The PDK used here is ASAP7 with modified .lib files: the timing, capacitance and power values were changed, while the .lef, .gds and wire RC files are unchanged. All results below are for the modified .lib, and differ from what the original PDK gives.

[config.mk]
export PLATFORM = asap7
export DESIGN_NAME = scram_sdp_flat
export DESIGN_NICKNAME = d
export VERILOG_FILES = /design/src/rtl/scram_pkg.sv /design/src/rtl/scram_sdp_if.sv /design/src/rtl/scram_init_seq.sv /design/src/rtl/scram_sdp.sv /design/src/flat_wrapper.sv
export SDC_FILE = /design/constraint.sdc
export NUM_CORES = 1
export LEC_CHECK = 0
export ABC_AREA = 0
export BUFFER_PORTS_ARGS = -buffer_cell BUFx4_ASAP7_75t_R
export CAP_MARGIN = 30
export CORE_UTILIZATION = 30
export CORNER = TC
export CTS_CLUSTER_SIZE = 8
export DETAILED_ROUTE_END_ITERATION = 10
export HOLD_SLACK_MARGIN = 10.0
export SLEW_MARGIN = 25
export SYNTH_ARGS = -nofsm -noshare
export SYNTH_HDL_FRONTEND = slang
export SYNTH_SLANG_ARGS = --single-unit
export TC_NLDM_LIB_FILES = /design/modified/asap7sc7p5t_AO_RVT_TT_nldm_211120.lib /design/modified/asap7sc7p5t_INVBUF_RVT_TT_nldm_220122.lib /design/modified/asap7sc7p5t_OA_RVT_TT_nldm_211120.lib /design/modified/asap7sc7p5t_SIMPLE_RVT_TT_nldm_211120.lib /design/modified/asap7sc7p5t_SEQ_RVT_TT_nldm_220123.lib
export TNS_END_PERCENT = 1
[constraint.sdc]
# times in ps, capacitances in fF
create_clock -name clk -period 405 [get_ports clk]
set_input_delay 121.5 -clock clk [delete_from_list [all_inputs] [get_ports clk]]
set_output_delay 121.5 -clock clk [all_outputs]
set_load 1 [all_outputs]
[src/rtl/scram_pkg.sv]
// Shared types and limits for the simple dual-port scratch RAM.
package scram_pkg;

    typedef enum logic {S_INIT, S_READY} scram_state_t;

    localparam int RD_LAT_MIN = 1;
    localparam int RD_LAT_MAX = 2;

endpackage

[src/rtl/scram_sdp_if.sv]
// Write/read port bundle for scram_sdp; the RAM is the slave side.
interface scram_sdp_if #(
    parameter int DATA_W = 8,
    parameter int ADDR_W = 2
);

    logic              init_done;
    logic              wr_en;
    logic [ADDR_W-1:0] wr_addr;
    logic [DATA_W-1:0] wr_data;
    logic              rd_en;
    logic [ADDR_W-1:0] rd_addr;
    logic [DATA_W-1:0] rd_data;
    logic              rd_valid;

    modport master (
        input  init_done,
        output wr_en,
        output wr_addr,
        output wr_data,
        output rd_en,
        output rd_addr,
        input  rd_data,
        input  rd_valid
    );

    modport slave (
        output init_done,
        input  wr_en,
        input  wr_addr,
        input  wr_data,
        input  rd_en,
        input  rd_addr,
        output rd_data,
        output rd_valid
    );

endinterface

[src/rtl/scram_init_seq.sv]
// Post-reset sweep: walks every address once, then parks in READY.
module scram_init_seq
    import scram_pkg::*;
#(
    parameter int ADDR_W = 2
) (
    input  logic              clk,
    input  logic              rst_n,
    output logic              init_we,
    output logic [ADDR_W-1:0] init_addr,
    output logic              init_done
);

    scram_state_t      state_q, state_d;
    logic [ADDR_W-1:0] cnt_q, cnt_d;

    // State and sweep address registers.
    always_ff @(posedge clk or negedge rst_n) begin
        if (!rst_n) begin
            state_q <= S_INIT;
            cnt_q   <= '0;
        end else begin
            state_q <= state_d;
            cnt_q   <= cnt_d;
        end
    end

    // Next state and sweep write strobe; the last address is written on the leaving edge.
    always_comb begin
        state_d   = state_q;
        cnt_d     = cnt_q;
        init_we   = 1'b0;
        init_addr = cnt_q;
        init_done = 1'b0;
        case (state_q)
            S_INIT: begin
                init_we = 1'b1;
                cnt_d   = cnt_q + ADDR_W'(1);
                if (cnt_q == '1) begin
                    state_d = S_READY;
                end
            end
            S_READY: begin
                init_done = 1'b1;
            end
            default: begin
                state_d = S_INIT;
            end
        endcase
    end

endmodule

[src/rtl/scram_sdp.sv]
// Simple dual-port RAM with post-reset fill, 1- or 2-cycle read latency and
// selectable same-address read-during-write result.
module scram_sdp
    import scram_pkg::*;
#(
    parameter int              DATA_W     = 8,
    parameter int              ADDR_W     = 2,
    parameter int              RD_LAT     = 1,
    parameter int              BYPASS     = 1,
    parameter logic [DATA_W-1:0] INIT_VALUE = '0
) (
    input  logic        clk,
    input  logic        rst_n,
    scram_sdp_if.slave  bus
);

    localparam int DEPTH = 1 << ADDR_W;

    if (RD_LAT < RD_LAT_MIN || RD_LAT > RD_LAT_MAX) begin : g_bad_lat
        $error("scram_sdp: RD_LAT must be 1 or 2");
    end

    logic [DATA_W-1:0] mem_q [DEPTH];

    logic              init_we;
    logic [ADDR_W-1:0] init_addr;
    logic              init_done;

    logic              wr_acc;
    logic              rd_acc;
    logic              we;
    logic [ADDR_W-1:0] waddr;
    logic [DATA_W-1:0] wdata;
    logic [DATA_W-1:0] rd_word;

    logic [1:0]        vld_q;
    logic [DATA_W-1:0] dat1_q;
    logic [DATA_W-1:0] dat2_q;

    scram_init_seq #(
        .ADDR_W (ADDR_W)
    ) u_init (
        .clk       (clk),
        .rst_n     (rst_n),
        .init_we   (init_we),
        .init_addr (init_addr),
        .init_done (init_done)
    );

    // User traffic is dropped until the sweep has finished.
    assign wr_acc = init_done & bus.wr_en;
    assign rd_acc = init_done & bus.rd_en;

    assign we    = init_we | wr_acc;
    assign waddr = init_we ? init_addr  : bus.wr_addr;
    assign wdata = init_we ? INIT_VALUE : bus.wr_data;

    // Array read sees pre-edge contents; forwarding covers the BYPASS=1 collision case.
    assign rd_word = ((BYPASS != 0) && wr_acc && (bus.wr_addr == bus.rd_addr))
                   ? bus.wr_data : mem_q[bus.rd_addr];

    // Storage array, deliberately not reset.
    always_ff @(posedge clk) begin
        if (we) begin
            mem_q[waddr] <= wdata;
        end
    end

    // Read pipeline: data registers only load with their valid so rd_data holds.
    always_ff @(posedge clk or negedge rst_n) begin
        if (!rst_n) begin
            vld_q  <= '0;
            dat1_q <= '0;
            dat2_q <= '0;
        end else begin
            vld_q <= {vld_q[0], rd_acc};
            if (rd_acc) begin
                dat1_q <= rd_word;
            end
            if (vld_q[0]) begin
                dat2_q <= dat1_q;
            end
        end
    end

    assign bus.rd_valid  = (RD_LAT == 2) ? vld_q[1] : vld_q[0];
    assign bus.rd_data   = (RD_LAT == 2) ? dat2_q   : dat1_q;
    assign bus.init_done = init_done;

endmodule
[src/flat_wrapper.sv]
// flat-port wrapper written by rule: the top's interface ports become plain ports
module scram_sdp_flat import scram_pkg::*;
#(
    parameter int              DATA_W     = 8,
    parameter int              ADDR_W     = 2,
    parameter int              RD_LAT     = 1,
    parameter int              BYPASS     = 1,
    parameter logic [DATA_W-1:0] INIT_VALUE = '0
)
  (clk, rst_n, bus_init_done, bus_wr_en, bus_wr_addr, bus_wr_data, bus_rd_en, bus_rd_addr, bus_rd_data, bus_rd_valid);
  scram_sdp_if #(.DATA_W(DATA_W), .ADDR_W(ADDR_W)) bus_i ();
  input  logic clk;
  input  logic rst_n;
  output wire logic [$bits(bus_i.init_done)-1:0] bus_init_done;
  input wire logic [$bits(bus_i.wr_en)-1:0] bus_wr_en;
  input wire logic [$bits(bus_i.wr_addr)-1:0] bus_wr_addr;
  input wire logic [$bits(bus_i.wr_data)-1:0] bus_wr_data;
  input wire logic [$bits(bus_i.rd_en)-1:0] bus_rd_en;
  input wire logic [$bits(bus_i.rd_addr)-1:0] bus_rd_addr;
  output wire logic [$bits(bus_i.rd_data)-1:0] bus_rd_data;
  output wire logic [$bits(bus_i.rd_valid)-1:0] bus_rd_valid;
  assign bus_init_done = bus_i.init_done;
  assign bus_i.wr_en = bus_wr_en;
  assign bus_i.wr_addr = bus_wr_addr;
  assign bus_i.wr_data = bus_wr_data;
  assign bus_i.rd_en = bus_rd_en;
  assign bus_i.rd_addr = bus_rd_addr;
  assign bus_rd_data = bus_i.rd_data;
  assign bus_rd_valid = bus_i.rd_valid;
  scram_sdp #(.DATA_W(DATA_W), .ADDR_W(ADDR_W), .RD_LAT(RD_LAT), .BYPASS(BYPASS), .INIT_VALUE(INIT_VALUE)) u_core (.clk(clk), .rst_n(rst_n), .bus(bus_i));
endmodule
[asap7_excerpts/config.mk]
# Some lines of asap7/config.mk
# The design's config.mk overrides what is set with ?=.
export DONT_USE_CELLS          = *x1p*_ASAP7* *xp*_ASAP7*
export DONT_USE_CELLS          += SDF* ICG*
export IO_PLACER_H             ?= M4
export IO_PLACER_V             ?= M5
export MIN_ROUTING_LAYER       ?= M2
export MIN_CLK_ROUTING_LAYER   ?= M4
export MAX_ROUTING_LAYER       ?= M7
[asap7_excerpts/tech.lef]
# Some lines of asap7/lef/asap7_tech_1x_201209.lef
LAYER M2
  TYPE ROUTING ;
  DIRECTION HORIZONTAL ;
  WIDTH 0.018 ;
  PITCH 0.045 0.036 ;
END M2
LAYER M3
  TYPE ROUTING ;
  DIRECTION VERTICAL ;
  PITCH 0.036 ;
  WIDTH 0.018 ;
END M3
LAYER M4
  TYPE ROUTING ;
  DIRECTION HORIZONTAL ;
  PITCH 0.048 ;
  WIDTH 0.024 ;
END M4
LAYER M5
  TYPE ROUTING ;
  DIRECTION VERTICAL ;
  PITCH 0.048 ;
  WIDTH 0.024 ;
END M5
LAYER M6
  TYPE ROUTING ;
  DIRECTION HORIZONTAL ;
  PITCH 0.064 ;
  WIDTH 0.032 ;
END M6
LAYER M7
  TYPE ROUTING ;
  DIRECTION VERTICAL ;
  PITCH 0.064 ;
  WIDTH 0.032 ;
  TYPE ROUTING ;
  DIRECTION VERTICAL ;
END M7
# Some lines of asap7/lef/asap7sc7p5t_28_R_1x_220121a.lef
SITE asap7sc7p5t
  CLASS CORE ;
  SIZE 0.054 BY 0.270 ;
END asap7sc7p5t
[asap7_excerpts/setRC.tcl]
# Some lines of asap7/setRC.tcl
# Resistance in kohm and capacitance in fF, per um of wire. Final timing uses extracted values instead.
set_layer_rc -layer M2 -resistance 4.62311E-02 -capacitance 1.84542E-01
set_layer_rc -layer M3 -resistance 3.63251E-02 -capacitance 1.53955E-01
set_layer_rc -layer M4 -resistance 2.03083E-02 -capacitance 1.89434E-01
set_layer_rc -layer M5 -resistance 1.93005E-02 -capacitance 1.71593E-01
set_layer_rc -layer M6 -resistance 1.18619E-02 -capacitance 1.76146E-01
set_layer_rc -layer M7 -resistance 1.25311E-02 -capacitance 1.47030E-01
set_wire_rc -signal -resistance 3.23151E-02 -capacitance 1.73323E-01
set_wire_rc -clock -resistance 5.13971E-02 -capacitance 1.44549E-01
[asap7_excerpts/modified/cells.lib]
/* Modified .lib (not the original ASAP7 values) */
/* An excerpt, not the whole library; the values are the modified ones that the flow read. Cells:
   for some kinds of gate, the type with the most total area after synthesis of the first run. Some
   cells of the worst setup path after synthesis of the first run are included. Delay tables are
   given for some arcs of that path, cut to the rows and columns near its slews and loads. Where
   several tables fit an arc's edges, the slowest sets its delay; tables that set no delay on this
   path are left out. Further tables are examples, with their first few index points only. All files
   have the units and conditions of the first. Other cells, attributes and tables are omitted. */
/* /design/modified/asap7sc7p5t_AO_RVT_TT_nldm_211120.lib (modified) */
library (asap7sc7p5t_AO_RVT_TT_nldm_211120) {
  delay_model : table_lookup;
  capacitive_load_unit (1,ff);
  leakage_power_unit : "1pW";
  time_unit : "1ps";
  voltage_unit : "1V";
  nom_voltage : 0.7;
  lu_table_template (delay_template_7x7_x1) {
    variable_1 : input_net_transition;
    variable_2 : total_output_net_capacitance;
  }
  power_lut_template (power_template_7x7_x1) {
    variable_1 : input_transition_time;
    variable_2 : total_output_net_capacitance;
  }
  cell (AO21x1_ASAP7_75t_R) {
    area : 0.08748;
    leakage_power () {
      value : 63.0932;
    }
    pin (Y) {
      direction : output;
      function : "(A1 * A2) + (B)";
      internal_power () {
        related_pin : "B";
        when : "(!A1 * !A2)";
        rise_power (power_template_7x7_x1) {
          index_1 ("5, 10, 20");
          index_2 ("0.72, 1.44, 2.88");
          values ( \
            "0.0919755, 0.0956647, 0.098685", \
            "0.0881899, 0.0916707, 0.094802", \
            "0.0844808, 0.0874143, 0.0913658" \
          );
        }
      }
    }
    pin (A1) {
      direction : input;
      capacitance : 0.578266;
    }
    pin (A2) {
      direction : input;
      capacitance : 0.592821;
    }
    pin (B) {
      direction : input;
      capacitance : 0.593566;
    }
  }
  cell (AOI221x1_ASAP7_75t_R) {
    area : 0.20412;
    pin (Y) {
      direction : output;
      function : "(!A1 * !B1 * !C) + (!A1 * !B2 * !C) + (!A2 * !B1 * !C) + (!A2 * !B2 * !C)";
      timing () {
        related_pin : "C";
        timing_sense : negative_unate;
        timing_type : combinational;
        when : "(A1 * !A2 * B1 * !B2)";
        cell_rise (delay_template_7x7_x1) {
          index_1 ("10, 20, 40");
          index_2 ("0.72, 1.44, 2.88");
          values ( \
            "15.3863, 20.1527, 29.5032", \
            "18.7255, 23.4263, 32.6499", \
            "23.7627, 29.617, 39.7418" \
          );
        }
      }
    }
    pin (A1) {
      direction : input;
      capacitance : 0.917568;
    }
    pin (A2) {
      direction : input;
      capacitance : 0.86888;
    }
    pin (B1) {
      direction : input;
      capacitance : 0.917238;
    }
    pin (B2) {
      direction : input;
      capacitance : 0.874749;
    }
    pin (C) {
      direction : input;
      capacitance : 0.904024;
    }
  }
}
/* /design/modified/asap7sc7p5t_INVBUF_RVT_TT_nldm_220122.lib (modified) */
library (asap7sc7p5t_INVBUF_RVT_TT_nldm_211120) {
  lu_table_template (delay_template_7x7_x1) {
    variable_1 : input_net_transition;
    variable_2 : total_output_net_capacitance;
  }
  cell (BUFx3_ASAP7_75t_R) {
    area : 0.08748;
    leakage_power () {
      value : 108.457;
    }
    pin (Y) {
      direction : output;
      function : "A";
    }
    pin (A) {
      direction : input;
      capacitance : 0.560335;
    }
  }
  cell (BUFx6f_ASAP7_75t_R) {
    area : 0.1458;
    pin (Y) {
      direction : output;
      function : "A";
      timing () {
        related_pin : "A";
        timing_sense : positive_unate;
        timing_type : combinational;
        cell_fall (delay_template_7x7_x1) {
          index_1 ("10, 20, 40, 80");
          index_2 ("5.76, 11.52");
          values ( \
            "24.9202, 29.6295", \
            "29.3486, 34.0584", \
            "37.0029, 41.8762", \
            "47.6416, 52.7184" \
          );
        }
      }
    }
    pin (A) {
      direction : input;
      capacitance : 1.07055;
    }
  }
  cell (INVx1_ASAP7_75t_R) {
    area : 0.04374;
    leakage_power () {
      value : 33.7648;
    }
    pin (Y) {
      direction : output;
      function : "!A";
    }
    pin (A) {
      direction : input;
      capacitance : 0.613729;
    }
  }
  cell (INVx8_ASAP7_75t_R) {
    area : 0.1458;
    pin (Y) {
      direction : output;
      function : "!A";
      timing () {
        related_pin : "A";
        timing_sense : negative_unate;
        timing_type : combinational;
        cell_rise (delay_template_7x7_x1) {
          index_1 ("5, 10, 20");
          index_2 ("5.76, 11.52");
          values ( \
            "10.7977, 15.5301", \
            "13.6741, 18.3812", \
            "17.9915, 24.0778" \
          );
        }
      }
    }
    pin (A) {
      direction : input;
      capacitance : 4.56446;
    }
  }
}
/* /design/modified/asap7sc7p5t_OA_RVT_TT_nldm_211120.lib (modified) */
library (asap7sc7p5t_OA_RVT_TT_nldm_211120) {
  lu_table_template (delay_template_7x7_x1) {
    variable_1 : input_net_transition;
    variable_2 : total_output_net_capacitance;
  }
  cell (OA211x2_ASAP7_75t_R) {
    area : 0.11664;
    leakage_power () {
      value : 87.1453;
    }
    pin (Y) {
      direction : output;
      function : "(A1 * B * C) + (A2 * B * C)";
      timing () {
        related_pin : "A1";
        timing_sense : positive_unate;
        timing_type : combinational;
        cell_rise (delay_template_7x7_x1) {
          index_1 ("5, 10, 20");
          index_2 ("1.44, 2.88, 5.76");
          values ( \
            "35.1664, 40.763, 50.107", \
            "37.0499, 42.6535, 51.9865", \
            "41.1873, 46.7706, 56.076" \
          );
        }
      }
    }
    pin (A1) {
      direction : input;
      capacitance : 0.439283;
    }
    pin (A2) {
      direction : input;
      capacitance : 0.465217;
    }
    pin (B) {
      direction : input;
      capacitance : 0.354431;
    }
    pin (C) {
      direction : input;
      capacitance : 0.364009;
    }
  }
}
/* /design/modified/asap7sc7p5t_SIMPLE_RVT_TT_nldm_211120.lib (modified) */
library (asap7sc7p5t_SIMPLE_RVT_TT_nldm_211120) {
  lu_table_template (delay_template_7x7_x1) {
    variable_1 : input_net_transition;
    variable_2 : total_output_net_capacitance;
  }
  power_lut_template (power_template_7x7_x1) {
    variable_1 : input_transition_time;
    variable_2 : total_output_net_capacitance;
  }
  cell (AND2x2_ASAP7_75t_R) {
    area : 0.08748;
    leakage_power () {
      value : 70.3994;
    }
    pin (Y) {
      direction : output;
      function : "(A * B)";
    }
    pin (A) {
      direction : input;
      capacitance : 0.521992;
    }
    pin (B) {
      direction : input;
      capacitance : 0.568428;
    }
  }
  cell (AND5x1_ASAP7_75t_R) {
    area : 0.11664;
    pin (Y) {
      direction : output;
      function : "(A * B * C * D * E)";
      timing () {
        related_pin : "C";
        timing_sense : positive_unate;
        timing_type : combinational;
        cell_fall (delay_template_7x7_x1) {
          index_1 ("5, 10, 20");
          index_2 ("5.76, 11.52, 23.04");
          values ( \
            "52.6466, 78.9445, 131.297", \
            "54.9882, 81.2952, 133.651", \
            "60.1615, 86.4755, 138.814" \
          );
        }
      }
    }
    pin (A) {
      direction : input;
      capacitance : 0.55669;
    }
    pin (B) {
      direction : input;
      capacitance : 0.505075;
    }
    pin (C) {
      direction : input;
      capacitance : 0.504073;
    }
    pin (D) {
      direction : input;
      capacitance : 0.505627;
    }
    pin (E) {
      direction : input;
      capacitance : 0.545426;
    }
  }
  cell (NAND2x1_ASAP7_75t_R) {
    area : 0.08748;
    leakage_power () {
      value : 52.9166;
    }
    pin (Y) {
      direction : output;
      function : "(!A) + (!B)";
      timing () {
        related_pin : "A";
        timing_sense : negative_unate;
        timing_type : combinational;
        cell_rise (delay_template_7x7_x1) {
          index_1 ("5, 10");
          index_2 ("0.72, 1.44");
          values ( \
            "11.4148, 14.6754", \
            "13.3018, 16.6694" \
          );
        }
      }
    }
    pin (A) {
      direction : input;
      capacitance : 0.910968;
    }
    pin (B) {
      direction : input;
      capacitance : 0.911105;
    }
  }
  cell (NOR2x1_ASAP7_75t_R) {
    area : 0.08748;
    leakage_power () {
      value : 40.2108;
    }
    pin (Y) {
      direction : output;
      function : "(!A * !B)";
      internal_power () {
        related_pin : "B";
        rise_power (power_template_7x7_x1) {
          index_1 ("5, 10");
          index_2 ("0.72, 1.44");
          values ( \
            "0.136849, 0.139531", \
            "0.13251, 0.136637" \
          );
        }
      }
    }
    pin (A) {
      direction : input;
      capacitance : 0.841142;
    }
    pin (B) {
      direction : input;
      capacitance : 0.854431;
    }
  }
  cell (NOR2x2_ASAP7_75t_R) {
    area : 0.1458;
    pin (Y) {
      direction : output;
      function : "(!A * !B)";
      timing () {
        related_pin : "B";
        timing_sense : negative_unate;
        timing_type : combinational;
        cell_fall (delay_template_7x7_x1) {
          index_1 ("10, 20");
          index_2 ("1.44, 2.88");
          values ( \
            "16.4216, 20.817", \
            "21.1288, 26.7516" \
          );
        }
      }
    }
    pin (A) {
      direction : input;
      capacitance : 1.62186;
    }
    pin (B) {
      direction : input;
      capacitance : 1.7227;
    }
  }
  cell (OR2x2_ASAP7_75t_R) {
    area : 0.08748;
    leakage_power () {
      value : 115.643;
    }
    pin (Y) {
      direction : output;
      function : "(A) + (B)";
    }
    pin (A) {
      direction : input;
      capacitance : 0.420575;
    }
    pin (B) {
      direction : input;
      capacitance : 0.432234;
    }
  }
  cell (OR3x1_ASAP7_75t_R) {
    area : 0.08748;
    pin (Y) {
      direction : output;
      function : "(A) + (B) + (C)";
      timing () {
        related_pin : "B";
        timing_sense : positive_unate;
        timing_type : combinational;
        cell_fall (delay_template_7x7_x1) {
          index_1 ("20, 40, 80");
          index_2 ("0.72, 1.44");
          values ( \
            "54.5003, 60.8136", \
            "62.3857, 68.7759", \
            "74.2563, 80.9727" \
          );
        }
      }
    }
    pin (A) {
      direction : input;
      capacitance : 0.490952;
    }
    pin (B) {
      direction : input;
      capacitance : 0.459041;
    }
    pin (C) {
      direction : input;
      capacitance : 0.459279;
    }
  }
  cell (TIEHIx1_ASAP7_75t_R) {
    area : 0.04374;
    leakage_power () {
      value : 0.455953;
    }
    pin (H) {
      direction : output;
      function : "1";
    }
  }
  cell (XNOR2x1_ASAP7_75t_R) {
    area : 0.17496;
    leakage_power () {
      value : 116.174;
    }
    pin (Y) {
      direction : output;
      function : "(A * B) + (!A * !B)";
      timing () {
        related_pin : "A";
        timing_sense : positive_unate;
        timing_type : combinational;
        when : "B";
        cell_rise (delay_template_7x7_x1) {
          index_1 ("5, 10");
          index_2 ("0.72, 1.44");
          values ( \
            "28.5905, 31.8135", \
            "30.7197, 33.801" \
          );
        }
      }
    }
    pin (A) {
      direction : input;
      capacitance : 1.12447;
    }
    pin (B) {
      direction : input;
      capacitance : 1.1221;
    }
  }
}
/* /design/modified/asap7sc7p5t_SEQ_RVT_TT_nldm_220123.lib (modified) */
library (asap7sc7p5t_SEQ_RVT_TT_nldm_220123) {
  lu_table_template (delay_template_7x7) {
    variable_1 : input_net_transition;
    variable_2 : total_output_net_capacitance;
  }
  power_lut_template (passive_power_template_7x1) {
    variable_1 : input_transition_time;
  }
  cell (DFFASRHQNx1_ASAP7_75t_R) {
    area : 0.37908;
    pin (QN) {
      direction : output;
      function : "IQN";
      timing () {
        related_pin : "CLK";
        timing_sense : non_unate;
        timing_type : rising_edge;
        cell_fall (delay_template_7x7) {
          index_1 ("5, 10");
          index_2 ("1.44, 2.88, 5.76");
          values ( \
            "87.7808, 101.496, 121.774", \
            "90.3854, 104.108, 124.385" \
          );
        }
      }
    }
    pin (CLK) {
      direction : input;
      capacitance : 0.36569;
    }
    pin (D) {
      direction : input;
      capacitance : 0.443726;
    }
    pin (RESETN) {
      direction : input;
      capacitance : 0.584434;
    }
    pin (SETN) {
      direction : input;
      capacitance : 0.852766;
    }
    ff (IQN,IQNN) {
      clear : "!SETN";
      clocked_on : "CLK";
      next_state : "!D";
      preset : "!RESETN";
    }
  }
  cell (DFFHQNx1_ASAP7_75t_R) {
    area : 0.2916;
    leakage_power () {
      value : 186.087;
    }
    pin (QN) {
      direction : output;
      function : "IQN";
    }
    pin (CLK) {
      direction : input;
      capacitance : 0.375041;
      internal_power () {
        when : "(!D * !QN)";
        fall_power (passive_power_template_7x1) {
          index_1 ("5, 10, 20");
          values ( \
            "0.413163, 0.410692, 0.406444" \
          );
        }
      }
    }
    pin (D) {
      direction : input;
      capacitance : 0.441469;
    }
    ff (IQN,IQNN) {
      clocked_on : "CLK";
      next_state : "!D";
    }
  }
}
# results with the modified .lib
* After elaboration in Yosys (flattened, before gate mapping) *
Memories as Yosys holds them, arrays and structs flattened. A register that Yosys moved wholly into a read port is not among the register bits.
Index checks and enable logic that the tools add are counted.

operators by class
  add/sub/neg operators = 1
  equal/unequal tests = 1
  mux-type cells = 8
  bitwise gates (word level) = 3
  reduce and logical (&&, ||, !) cells = 1

operators with widths
  operator               number
  $mux W8                1
  $mux W1                6
  $add A2 B1 Y2 const B  1
  $and A1 B1 Y1          2
  $eq A2 B2 Y1 const B   1
  $mux W2                1
  $logic_not A1 Y1       1
  $or A1 B1 Y1           1

storage, ports and cells
  bits in registers = 4
  bits in writable memories = 32
  bits of input ports = 16
  output and inout bits = 10
  logic and storage cells = 18
  memories kept = 1

memories
  memory        words  bits a word  read ports  clocked after Yosys merged registers in  write ports  RTL line         RTL
  u_core.mem_q  4      8            1           1                                        1            scram_sdp.sv:23  logic [DATA_W-1:0] mem_q [DEPTH];

* Longest topological paths before layout *
Gate-level depths: netlist of the first run.

  depth after elaboration = 5
  mapped depth = 8
  depth with buffers taken out = 5

* Modules after synthesis *
Synthesis of the first run repeated with hierarchy kept, for this count alone.

second synthesis, totals
  cell total of the unflattened synthesis = 256
  area, all modules = 32.105 um2

by module, submodules not included
  module          instances  cells an instance  area an instance (um2)  sequential area each (um2)
  scram_sdp       1          245                30.181                  12.743
  scram_init_seq  1          11                 1.925                   1.137

* Least setup slack after synthesis of the first run *
Ideal clock, no wire load.

  path type = register to register
  start point = reg u_core.u_init.state_q
  end point = reg u_core.dat1_q[0] (netlist: u_core.bus.rd_data[0]), read port of u_core.mem_q
  library setup time = 41.5 ps
  data arrival time = 319.2 ps
  data required time = 363.5 ps
  path slack = 44.4 ps
  stages on the path, launching flop included = 8
  buffers on the path = 2
  period minus slack after synthesis = 360.6 ps
  path through = DFFASRHQNx1 > BUFx12f > INVx8 > NOR2x2 > OR3x1 > BUFx6f > AND5x1 > AOI221x1

on the way
  word-level cells in the longest chain between the ends = 2

ends and longest elaborated chain
  element                 RTL line              RTL
  from (decl)             scram_init_seq.sv:14  scram_state_t state_q, state_d;
  from (signal assigned)  scram_init_seq.sv:23  state_q <= state_d;
  $mux W1                 scram_init_seq.sv:35  case (state_q)
  $and A1 B1 Y1           scram_sdp.sv:52       assign rd_acc = init_done & bus.rd_en;
  to (decl)               scram_sdp.sv:37       logic [DATA_W-1:0] dat1_q;

Every way passes these cells.
A chain may end at the register's enable or synchronous reset.

* Worst setup path after layout of the first run *
  start point = reg u_core.u_init.state_q
  end point = out bus_init_done

on the way
  word-level cells in the longest chain between the ends = 1

ends and longest elaborated chain
  element    RTL line              RTL
  $mux W1    scram_init_seq.sv:35
  to (decl)  flat_wrapper.sv:14    output wire logic [$bits(bus_i.init_done)-1:0] bus_init_done;

Every way passes these cells.

* The excerpt's cells in the synthesized netlist of the first run *
instances and area
  cell type                      number  total area (um2)
  DFFHQNx1                       32      9.331
  DFFASRHQNx1                    12      4.549
  AO21x1                         40      3.499
  NOR2x1                         34      2.974
  OA211x2                        16      1.866
  AOI221x1                       8       1.633
  INVx1                          37      1.618
  AND2x2                         18      1.575
  AND5x1                         8       0.933
  NAND2x1                        8       0.700
  BUFx3                          7       0.612
  BUFx6f                         3       0.437
  XNOR2x1                        1       0.175
  INVx8                          1       0.146
  NOR2x2                         1       0.146
  OR2x2                          1       0.087
  OR3x1                          1       0.087
  TIEHIx1                        1       0.044
  types not in the excerpt (15)  23      2.785
  total                          252     33.199

* Worst setup path after synthesis of the first run, arc by arc *
Ideal clock, no wire load.

launch
  path type = register to register
  clock arrival at the launching flip-flop = 0.0 ps

arc by arc
  cell type    arc        transitions   input transition (ps)  output load (fF)  arc delay (ps)  output arrival (ps)
  DFFASRHQNx1  CLK -> QN  rise -> fall  0.0                    2.08              91.3            91.3
  BUFx12f      A -> Y     fall -> fall  48.9                   9.12              38.6            129.9
  INVx8        A -> Y     fall -> rise  15.2                   6.64              16.7            146.6
  NOR2x2       B -> Y     rise -> fall  18.9                   1.91              22.4            169.0
  OR3x1        B -> Y     fall -> fall  44.7                   1.07              66.9            235.9
  BUFx6f       A -> Y     fall -> fall  26.5                   6.36              32.3            268.3
  AND5x1       C -> Y     fall -> fall  15.4                   0.90              35.6            303.9
  AOI221x1     C -> Y     fall -> rise  15.2                   0.44              15.3            319.2

at the end point
  data arrival time = 319.2 ps
  data required time = 363.5 ps
  path slack = 44.4 ps

# results with the modified .lib
==> results.ini, run 1 <==
[outcome]
outcome=completed

[clock_network]
tritoncts_num_sinks=44
post_cts_hold_buffer_count=0
worstSkewPairLatency_ps=69
ctsResizeCount=0
clkTransAtPathRegs_ps=46
clock-root-buffer=BUFx2
numCtsBuffers=5
h-tree-depth=2
clk_path_buf_depth=2
clock_tree_from_tritoncts=built

[timing]
final_max_slew_viol_count=0
fin_clk_skew_ps=6.24
setup_total_neg_slack_ps=0
setup_repair_after_global_routing_missed_its_margin=no
worst-slew-pin-transition_ps=135
max-slew-margin-rel_pct=58.0
setup_viol_count_final=0
period_share_pct=95.9
fin_crit_ps=388
clock.fmax_mhz=2570
hold_violations=0

[floorplanning]
core_area_um2=107
fp-row-count=38
start_util_pct=30.9
fp.dieArea_um2=157
die_x_um=12.5
floorplan.die.height_um=12.5
floorplan.io_pins=26

[global_routing]
wire_length_of_the_first_global_routing_pass_um=936
grt_start_max_net_pins=26
globalRouteTotalUtil_pct=4.66
grt_pass1_vias=1995
leftover_overflow_at_the_end_of_global_routing=0

[synth]
synth_sequential_area_ratio_pct=41.8
syn-instance-count=252
synthesis.yosys.warnings=1
synthesis.area_um2=33.2
syn_area_per_cell_um2=0.132
synth-seq-cells=44
post_synth_num_cell_types=33

[final_layout]
instances_no_fill=364
final_nets=303
num-fill-cells=518
n_antenna_cell=0
final_cell_mix=AO21x1 (40), INVx1 (37), NOR2x1 (34)
post_route_cells_drive_above_1_share_pct=30.6
layout_overhead_on_the_synthesized_area_pct=14.8
final_common_cell=AO21x1

[drt]
route.detailed.wl_per_inst_um=1.54
route.detailed.drc=0
dr_wl_m3_um=255
route.m4.wl_um=38
routed_via_density=5.91
drt.antenna.violating_nets=0
routed_wirelength_um=561
via_count=2152
drt_pass1_iterations=2
total_routed_wire_length_on_the_m2_layer_um=250
initial_drt_markers=44

[pwr]
irDropWorstVdd_uv=1710
tot_pwr_uw=238
power.density_cell_area_mw_per_mm2=6260
leakagePower_nw=17.5

[placement]
port-buffer-count=25
dpl.hpwl_um=422
routabilityCongestion=0.531
place_inst=354

[run]
drv_cap=0

[critical_path]
critical_path_required_ps=284
worst-endpoint-arrival_ps=267
startpoint_types=flop
timing.setup.critical_path_class=reg2out
critical_path.endpoint_type=output pin
crit_path_max_fanout=8

[min_path]
hold_path_class=in2async

-- stage by stage --
step	utilization (%)	hold slack (ps)	cell area, um^2	setup slack [ps]
4_1_cts	35.4	29.3	38.1	14.1
6_report	35.4	30.1	38.1	16.6
2_1_floorplan	-	89.5	33.7	44.4
3_5_place_dp	34.7	95.3	37.3	17.8
3_3_place_gp	34.7	95.4	37.3	18.8
5_1_grt	35.4	25.5	38.1	4.77
-- layout make-up --
type                    instances  area [um^2]  share of cell area, %
clock buffers                   5        0.365                  0.957
clock inverters                 3        0.219                  0.574
inverters                      39         1.84                   4.82
multi-input cells             150         15.6                   40.9
flip-flops and latches         44         13.9                   36.4
well taps                      76         2.22                   5.82
tie cells                      12        0.525                   1.38
repair buffers                 35         3.48                   9.15
-- registers in the layout, indices dropped and copies added, names as in the netlist --
register                 cells
u_core.vld_q                 1
u_core.mem_q                32
u_core.bus.rd_data           8
u_core.u_init.state_q        1
u_core.u_init.init_addr      2
-- critical path, stage by stage, from the launching register on --
cell         delay [ps]
DFFASRHQNx1          95
BUFx3                44
INVx8                22
BUFx4                36
-- cell usage after synthesis --
cell / instances / area share [%]
AND2x2: 18 / 4.7
AND2x4: 1 / 0.44
AND3x1: 1 / 0.26
AND5x1: 8 / 2.8
AO21x1: 40 / 11
AO21x2: 1 / 0.31
AO32x1: 4 / 1.4
AOI21x1: 1 / 0.35
AOI221x1: 8 / 4.9
BUFx12f: 1 / 0.79
BUFx2: 6 / 1.3
BUFx3: 7 / 1.8
BUFx4f: 1 / 0.35
BUFx6f: 3 / 1.3
DFFASRHQNx1: 12 / 14
DFFHQNx1: 32 / 28
INVx1: 37 / 4.9
INVx3: 1 / 0.22
INVx8: 1 / 0.44
NAND2x1: 8 / 2.1
NAND2x2: 1 / 0.44
NAND3x2: 1 / 0.88
NOR2x1: 34 / 9.0
NOR2x2: 1 / 0.44
OA211x2: 16 / 5.6
OA21x2: 1 / 0.31
OAI21x1: 1 / 0.35
OR2x2: 1 / 0.26
OR3x1: 1 / 0.26
TIEHIx1: 1 / 0.13
XNOR2x1: 1 / 0.53
XNOR2x2: 1 / 0.48
XOR2x2: 1 / 0.48
-- cell families (layout without fill, tap and decap cells) --
logic type / Yosys count / after routing / synth area share (%)
and+or+nand+nor: 75 / 75 / 21.6
AOI/OAI and AO/OA: 72 / 72 / 23.8
buffers and inverters: 57 / 82 / 11.2
DFF: 44 / 44 / 41.8
xor gates and xnor gates: 3 / 3 / 1.49
other: 1 / 12 / 0.132
-- path summary, 6_finish.rpt --
check	to	start	depth (start not counted)	slack, ps
max	bus_init_done	u_core.u_init.state_q	3	17
min	u_core.vld_q[0]	rst_n	1	30
max reg2reg	u_core.bus.rd_data[3]	u_core.u_init.state_q	7	25
min reg2reg	u_core.bus.rd_data[5]	u_core.bus.rd_data[5]	1	93
max in group asynchronous	u_core.bus.rd_data[1]	rst_n	1	352
min in group clk	u_core.vld_q[0]	bus_rd_en	3	90
-- repair_timing --
item | 4_1_cts | 5_1_grt
setup buffers | 2 | 0
hold endpoints to repair | 0 | 0
endpoints found under the setup margin | 1 | 0
-- layer usage --
layer	share of wire, %	up-vias	GRT usage (%)
M7	0	-	0
M6	0	0	0
M5	3.0	0	1.43
M4	6.8	17	1.59
M3	45	80	8.84
M2	45	1162	11.0
M1	-	893	-
-- report_power, final --
group	switching, mW	internal [mW]
logic	0.0299	0.0362
clock network	0.0380	0.0141
registers	0.0129	0.107
total	0.0809	0.157
No activity file was read; power rests on OpenSTA's default activity.
==> inputs of run 2 (changes only) <==
clock period = 420 ps   (was 405 ps; I/O delays follow)
# results with the modified .lib
==> results.ini, run 2 (synthesis results as in run 1) <==
[clock_network]
tritoncts_num_sinks=44  ; unchanged
clock_tree_from_tritoncts=built
h-tree-depth=2  ; unchanged
numCtsBuffers=5  ; unchanged
worstSkewPairLatency_ps=67  ; -2 ps
clk_path_buf_depth=2  ; unchanged
clkTransAtPathRegs_ps=45  ; about the same
post_cts_hold_buffer_count=0  ; unchanged
clock-root-buffer=BUFx2

[final_layout]
n_antenna_cell=0  ; unchanged
instances_no_fill=361  ; -0.82%
largest_register_ff_count=32  ; unchanged
final_nets=300  ; -0.99%
final_cell_mix=AO21x1 (40), INVx1 (37), NOR2x1 (34)
layout_overhead_on_the_synthesized_area_pct=14.8  ; about the same
post_route_cells_drive_above_1_share_pct=29.8  ; -0.73 points
final_common_cell=AO21x1
regMostFlops=u_core.mem_q

[pwr]
switching_share_pct=31.7  ; -2.2 points
netSwitchingPower_uw=77.4  ; -4.2%
power_frac_clock_pct=26.7  ; +4.8 points
comb_power_share_pct=25.8  ; -1.9 points
pwr-share-seq_pct=47.5  ; -2.9 points
irDropWorstVdd_uv=2100  ; +23%
internal_power_uw=167  ; +5.9%
leakagePower_nw=17.5  ; about the same
power.density_cell_area_mw_per_mm2=6410  ; +2.4%

[timing]
setup_repair_after_global_routing_missed_its_margin=no
period_share_pct=97.9
fin_clk_skew_ps=5.82  ; -0.428 ps
max-slew-margin-rel_pct=52.6  ; -5.4 points
worst-slew-pin-transition_ps=152  ; +17.3 ps
fin_crit_ps=411
final_max_slew_viol_count=0  ; unchanged
hold_violations=0  ; unchanged
setup_total_neg_slack_ps=0  ; unchanged
setup_viol_count_final=0  ; unchanged
clock.fmax_mhz=2430

[floorplanning]
core_area_um2=107  ; unchanged
floorplan.io_pins=26  ; unchanged
floorplan.die.height_um=12.5  ; unchanged
die_x_um=12.5  ; unchanged
start_util_pct=30.9  ; unchanged
fp.dieArea_um2=157  ; unchanged
fp-row-count=38  ; unchanged

[critical_path]
critical_path.endpoint_type=output pin
startpoint_types=flop
worst-endpoint-arrival_ps=285  ; +18 ps
crit_path_max_fanout=7  ; -1
timing.setup.critical_path_class=reg2out
critical_path_required_ps=294  ; +11 ps

[drt]
initial_drt_markers=36  ; -18%
route.detailed.wl_per_inst_um=1.57  ; +1.5%
routed_wirelength_um=565  ; +0.71%
drt.antenna.violating_nets=0  ; unchanged
route.detailed.drc=0  ; unchanged
drt_pass1_iterations=4  ; +2
routed_via_density=5.88  ; -0.62%
via_count=2121  ; -1.4%

[placement]
dpl.hpwl_um=416  ; -1.3%
routabilityCongestion=0.508  ; -4.3%
port-buffer-count=25  ; unchanged
place_inst=350  ; -1.1%

[global_routing]
globalRouteTotalUtil_pct=4.65  ; -0.015 points
leftover_overflow_at_the_end_of_global_routing=0  ; unchanged
grt_pass1_vias=1938  ; -2.9%
wire_length_of_the_first_global_routing_pass_um=937  ; +0.11%
grt_start_max_net_pins=18  ; -31%

[outcome]
outcome=completed

[min_path]
hold_path_class=in2async

[run]
drv_cap=0  ; unchanged

-- run 2: changes by cell type in the layout (fill, tap and decap cells not counted) --
cell and change:
OR3x2 +1, INVx3 -3, BUFx2 +1, BUFx16f +1, BUFx3 -4, INVx4 +1
-- run 2: metrics by stage --
stage	setup slack [ps]	util (%)	total power, mW	hold slack, ps	cell area [um^2]
after global placement	-12.1	34.4	0.182	95.4	37.0
after floorplan	59.4	-	0.168	90.9	33.7
after detailed placement	-15.7	34.4	0.183	96.4	37.0
after global routing	0.361	35.5	0.255	33.3	38.1
final	9.02	35.5	0.244	36.2	38.1
after CTS	7.88	35.4	0.246	35.4	38.0
-- run 2: final cells by class --
type | instances | area [um^2]
fillers | 491 | 69.4
multi-input cells | 151 | 15.7
flip-flops and latches | 44 | 13.9
repair buffers | 31 | 3.13
well taps | 76 | 2.22
inverters | 39 | 1.84
clock buffers | 7 | 0.758
tie cells | 12 | 0.525
clock inverters | 1 | 0.0875
-- run 2: final timing paths --
path,cells after the start,slack (ps),endpoint,startpoint
min in group clk,1,93,u_core.bus.rd_data[4],u_core.bus.rd_data[4]
min,1,36,u_core.bus.rd_data[4],rst_n
max in group asynchronous,1,361,u_core.bus.rd_data[7],rst_n
max reg2reg,5,19,u_core.bus.rd_data[2],u_core.u_init.state_q
min reg2reg,1,93,u_core.bus.rd_data[4],u_core.bus.rd_data[4]
max,2,9,bus_init_done,u_core.u_init.state_q
-- run 2: timing repair --
action                     in CTS  in global routing
setup buffers                   2                  0
pin swaps                       0                  1
setup endpoints to repair       9                  5
resized for setup               1                  0
gates cloned                    0                  1
-- run 2: critical path: stages, from the launching register on --
cell and delay, ps:
DFFASRHQNx1 135, INVx8 37, BUFx4 44
-- run 2: layer usage --
layer  wire, um  up-vias  GRT usage, %
M3          254       89          8.44
M2          255     1127          11.3
M6            0        0             0
M1            -      888             -
M7            0        -             0
M5           16        0          1.45
M4           38       17          1.64
-- run 2: power by group through the flow --
stage / clock (mW) / combinational (mW) / sequential, mW
4_1_cts: 0.0665 / 0.0633 / 0.116
6_report: 0.0651 / 0.0631 / 0.116
2_1_floorplan: 0 / 0.0498 / 0.118
3_3_place_gp: 0 / 0.0625 / 0.119
3_5_place_dp: 0 / 0.0630 / 0.120
5_1_grt: 0.0698 / 0.0675 / 0.117
==> inputs of run 3 (changes only) <==
CORE_UTILIZATION = 59   (was 30)
PLACE_DENSITY = 0.81   (was not set)
# results with the modified .lib
==> results.ini, run 3 (synthesis results as in run 1) <==
[global_routing]
grt_pass1_vias=2030  ; +4.7%
grt_start_max_net_pins=20  ; +2
wire_length_of_the_first_global_routing_pass_um=902  ; -3.7%
globalRouteTotalUtil_pct=7.86  ; +3.2 points
leftover_overflow_at_the_end_of_global_routing=0  ; unchanged

[final_layout]
n_antenna_cell=0  ; unchanged
layout_overhead_on_the_synthesized_area_pct=12.2
final_common_cell=AO21x1
regMostFlops=u_core.mem_q
sequential_cell_area_um2=13.9  ; unchanged
largest_register_ff_count=32  ; unchanged
post_route_cells_drive_above_1_share_pct=29.9  ; +0.11 points
num-fill-cells=311  ; -37%
final_nets=299  ; -0.33%
multi_input_area_um2=15.6  ; -0.56%
final_cell_mix=AO21x1 (40), INVx1 (37), NOR2x1 (34)

[pwr]
tot_pwr_uw=235  ; -3.9%
power.density_cell_area_mw_per_mm2=6300  ; -1.6%
leakagePower_nw=17.3  ; -1.2%
irDropWorstVdd_uv=1660  ; -21%

[drt]
drt_pass1_iterations=4  ; unchanged
via_count=2133  ; +0.57%
route.detailed.drc=0  ; unchanged
routed_wirelength_um=528  ; -6.5%
route.detailed.wl_per_inst_um=1.56  ; -0.19%
routed_via_density=6.31  ; +7.4%
initial_drt_markers=56  ; +56%
drt.antenna.violating_nets=0  ; unchanged

[critical_path]
timing.setup.critical_path_class=reg2reg
worst-endpoint-arrival_ps=435  ; +150 ps
worstPathCellList=BUFx3 > INVx8 > NOR2x2 > OR3x2 > AND5x1 > AOI221x1
crit_path_max_fanout=16  ; +9
crit_start=u_core.u_init.state_q
critical_path.endpoint_type=flop
timing.critical_path.slowest_cell_delay_ps=103  ; -32 ps
worst-r2r-cell-count=6  ; +1
worstReg2RegEnd=u_core.bus.rd_data[1]
rr_startpoint=u_core.u_init.state_q
startpoint_types=flop
critPathSlowestCell=OR3x2
setup.reg_to_reg.worst_slack_ps=25  ; +6 ps
crit_path_end=u_core.bus.rd_data[1]
critical_path_required_ps=460  ; +166 ps

[timing]
clock.fmax_mhz=2530  ; +4.0%
period_share_pct=94.1  ; -3.8 points
hold_violations=0  ; unchanged
worst-slew-pin-transition_ps=149  ; -2.74 ps
setup_repair_after_global_routing_missed_its_margin=no
setup_total_neg_slack_ps=0  ; unchanged
final_max_slew_viol_count=0  ; unchanged
setup_viol_count_final=0  ; unchanged
fin_crit_ps=395  ; -15.8 ps
max-slew-margin-rel_pct=53.4  ; +0.86 points
finalHoldWorstSlack_ps=37.0  ; +0.816 ps
fin_clk_skew_ps=5.23  ; -0.585 ps

[placement]
dpl.hpwl_um=403  ; -3.3%
routabilityCongestion=0.543  ; +7.0%
port-buffer-count=25  ; unchanged

[floorplanning]
fp-row-count=27  ; -29%
fp.dieArea_um2=90.3  ; -42%
core_area_um2=54.3  ; -49%
start_util_pct=61.1  ; +30 points
floorplan.io_pins=26  ; unchanged
die_x_um=9.50  ; -24%
floorplan.die.height_um=9.50  ; -24%

[clock_network]
clk_path_buf_depth=2  ; unchanged
clock-root-buffer=BUFx2
clkTransAtPathRegs_ps=44  ; about the same
worstSkewPairLatency_ps=67  ; about the same
h-tree-depth=2  ; unchanged
tritoncts_num_sinks=44  ; unchanged
numCtsBuffers=5  ; unchanged
clock_tree_from_tritoncts=built

[outcome]
outcome=completed

[min_path]
hold_path_class=in2async

[run]
drv_cap=0  ; unchanged

==> run 3: worst min-delay path by stage <==
stage                          startpoint                         end  slack (ps)
floorplan           u_core.bus.rd_data[0]       u_core.bus.rd_data[0]          91
global placement    u_core.bus.rd_data[3]       u_core.bus.rd_data[3]          95
detailed placement  u_core.bus.rd_data[2]       u_core.bus.rd_data[2]          95
CTS                                 rst_n  u_core.u_init.init_addr[1]          36
global route                        rst_n       u_core.u_init.state_q          32
finish                              rst_n       u_core.bus.rd_data[7]          37
==> run 3: stage by stage <==
stage / util [%] / setup WS [ps] / instances / instance area [um^2]
after floorplan: - / 59.4 / 263 / 33.7
after global placement: 67.1 / -8.35 / 329 / 36.4
after detailed placement: 67.1 / -14.3 / 329 / 36.4
after CTS: 68.5 / 27.4 / 338 / 37.2
after global routing: 68.5 / 13.0 / 338 / 37.2
final: 68.5 / 24.8 / 338 / 37.2
==> run 3: repair_timing <==
action | CTS | global route
endpoints found under the setup margin | 9 | 0
resized for setup | 1 | 0
setup buffers | 1 | 0
hold buffers | 0 | 0
==> run 3: cell type report <==
class                           count  share of cell area (%)
Tap cell                           54                    4.23
Multi-Input combinational cell    150                    41.9
Clock inverter                      2                   0.431
Tie cell                           12                    1.41
Inverter                           39                    4.93
Sequential cell                    44                    37.3
Clock buffer                        6                    1.45
Timing Repair Buffer               31                    8.42
==> run 3: layer usage <==
| layer | vias up | routed length (um) | part of all wire [%] | global-route usage, % |
|---|---|---|---|---|
| M7 | - | 0 | 0 | 0 |
| M4 | 18 | 44 | 8.3 | 2.76 |
| M3 | 90 | 248 | 47 | 15.5 |
| M5 | 0 | 16 | 3.0 | 2.45 |
| M2 | 1141 | 219 | 41 | 17.6 |
| M6 | 0 | 0 | 0 | 0 |
| M1 | 884 | - | - | - |
==> run 3: where the power goes <==
group / internal (mW) / switching (mW)
Combinational: 0.0345 / 0.0286
Clock: 0.0202 / 0.0355
Sequential: 0.103 / 0.0126
==> run 3: critical path: cells and delay by family (launching register included) <==
kind	cells	cell delay [ps]
buffers and inverters	2	63
DFF	1	94
and+or+nand+nor	3	191
AOI/OAI and AO/OA	1	17
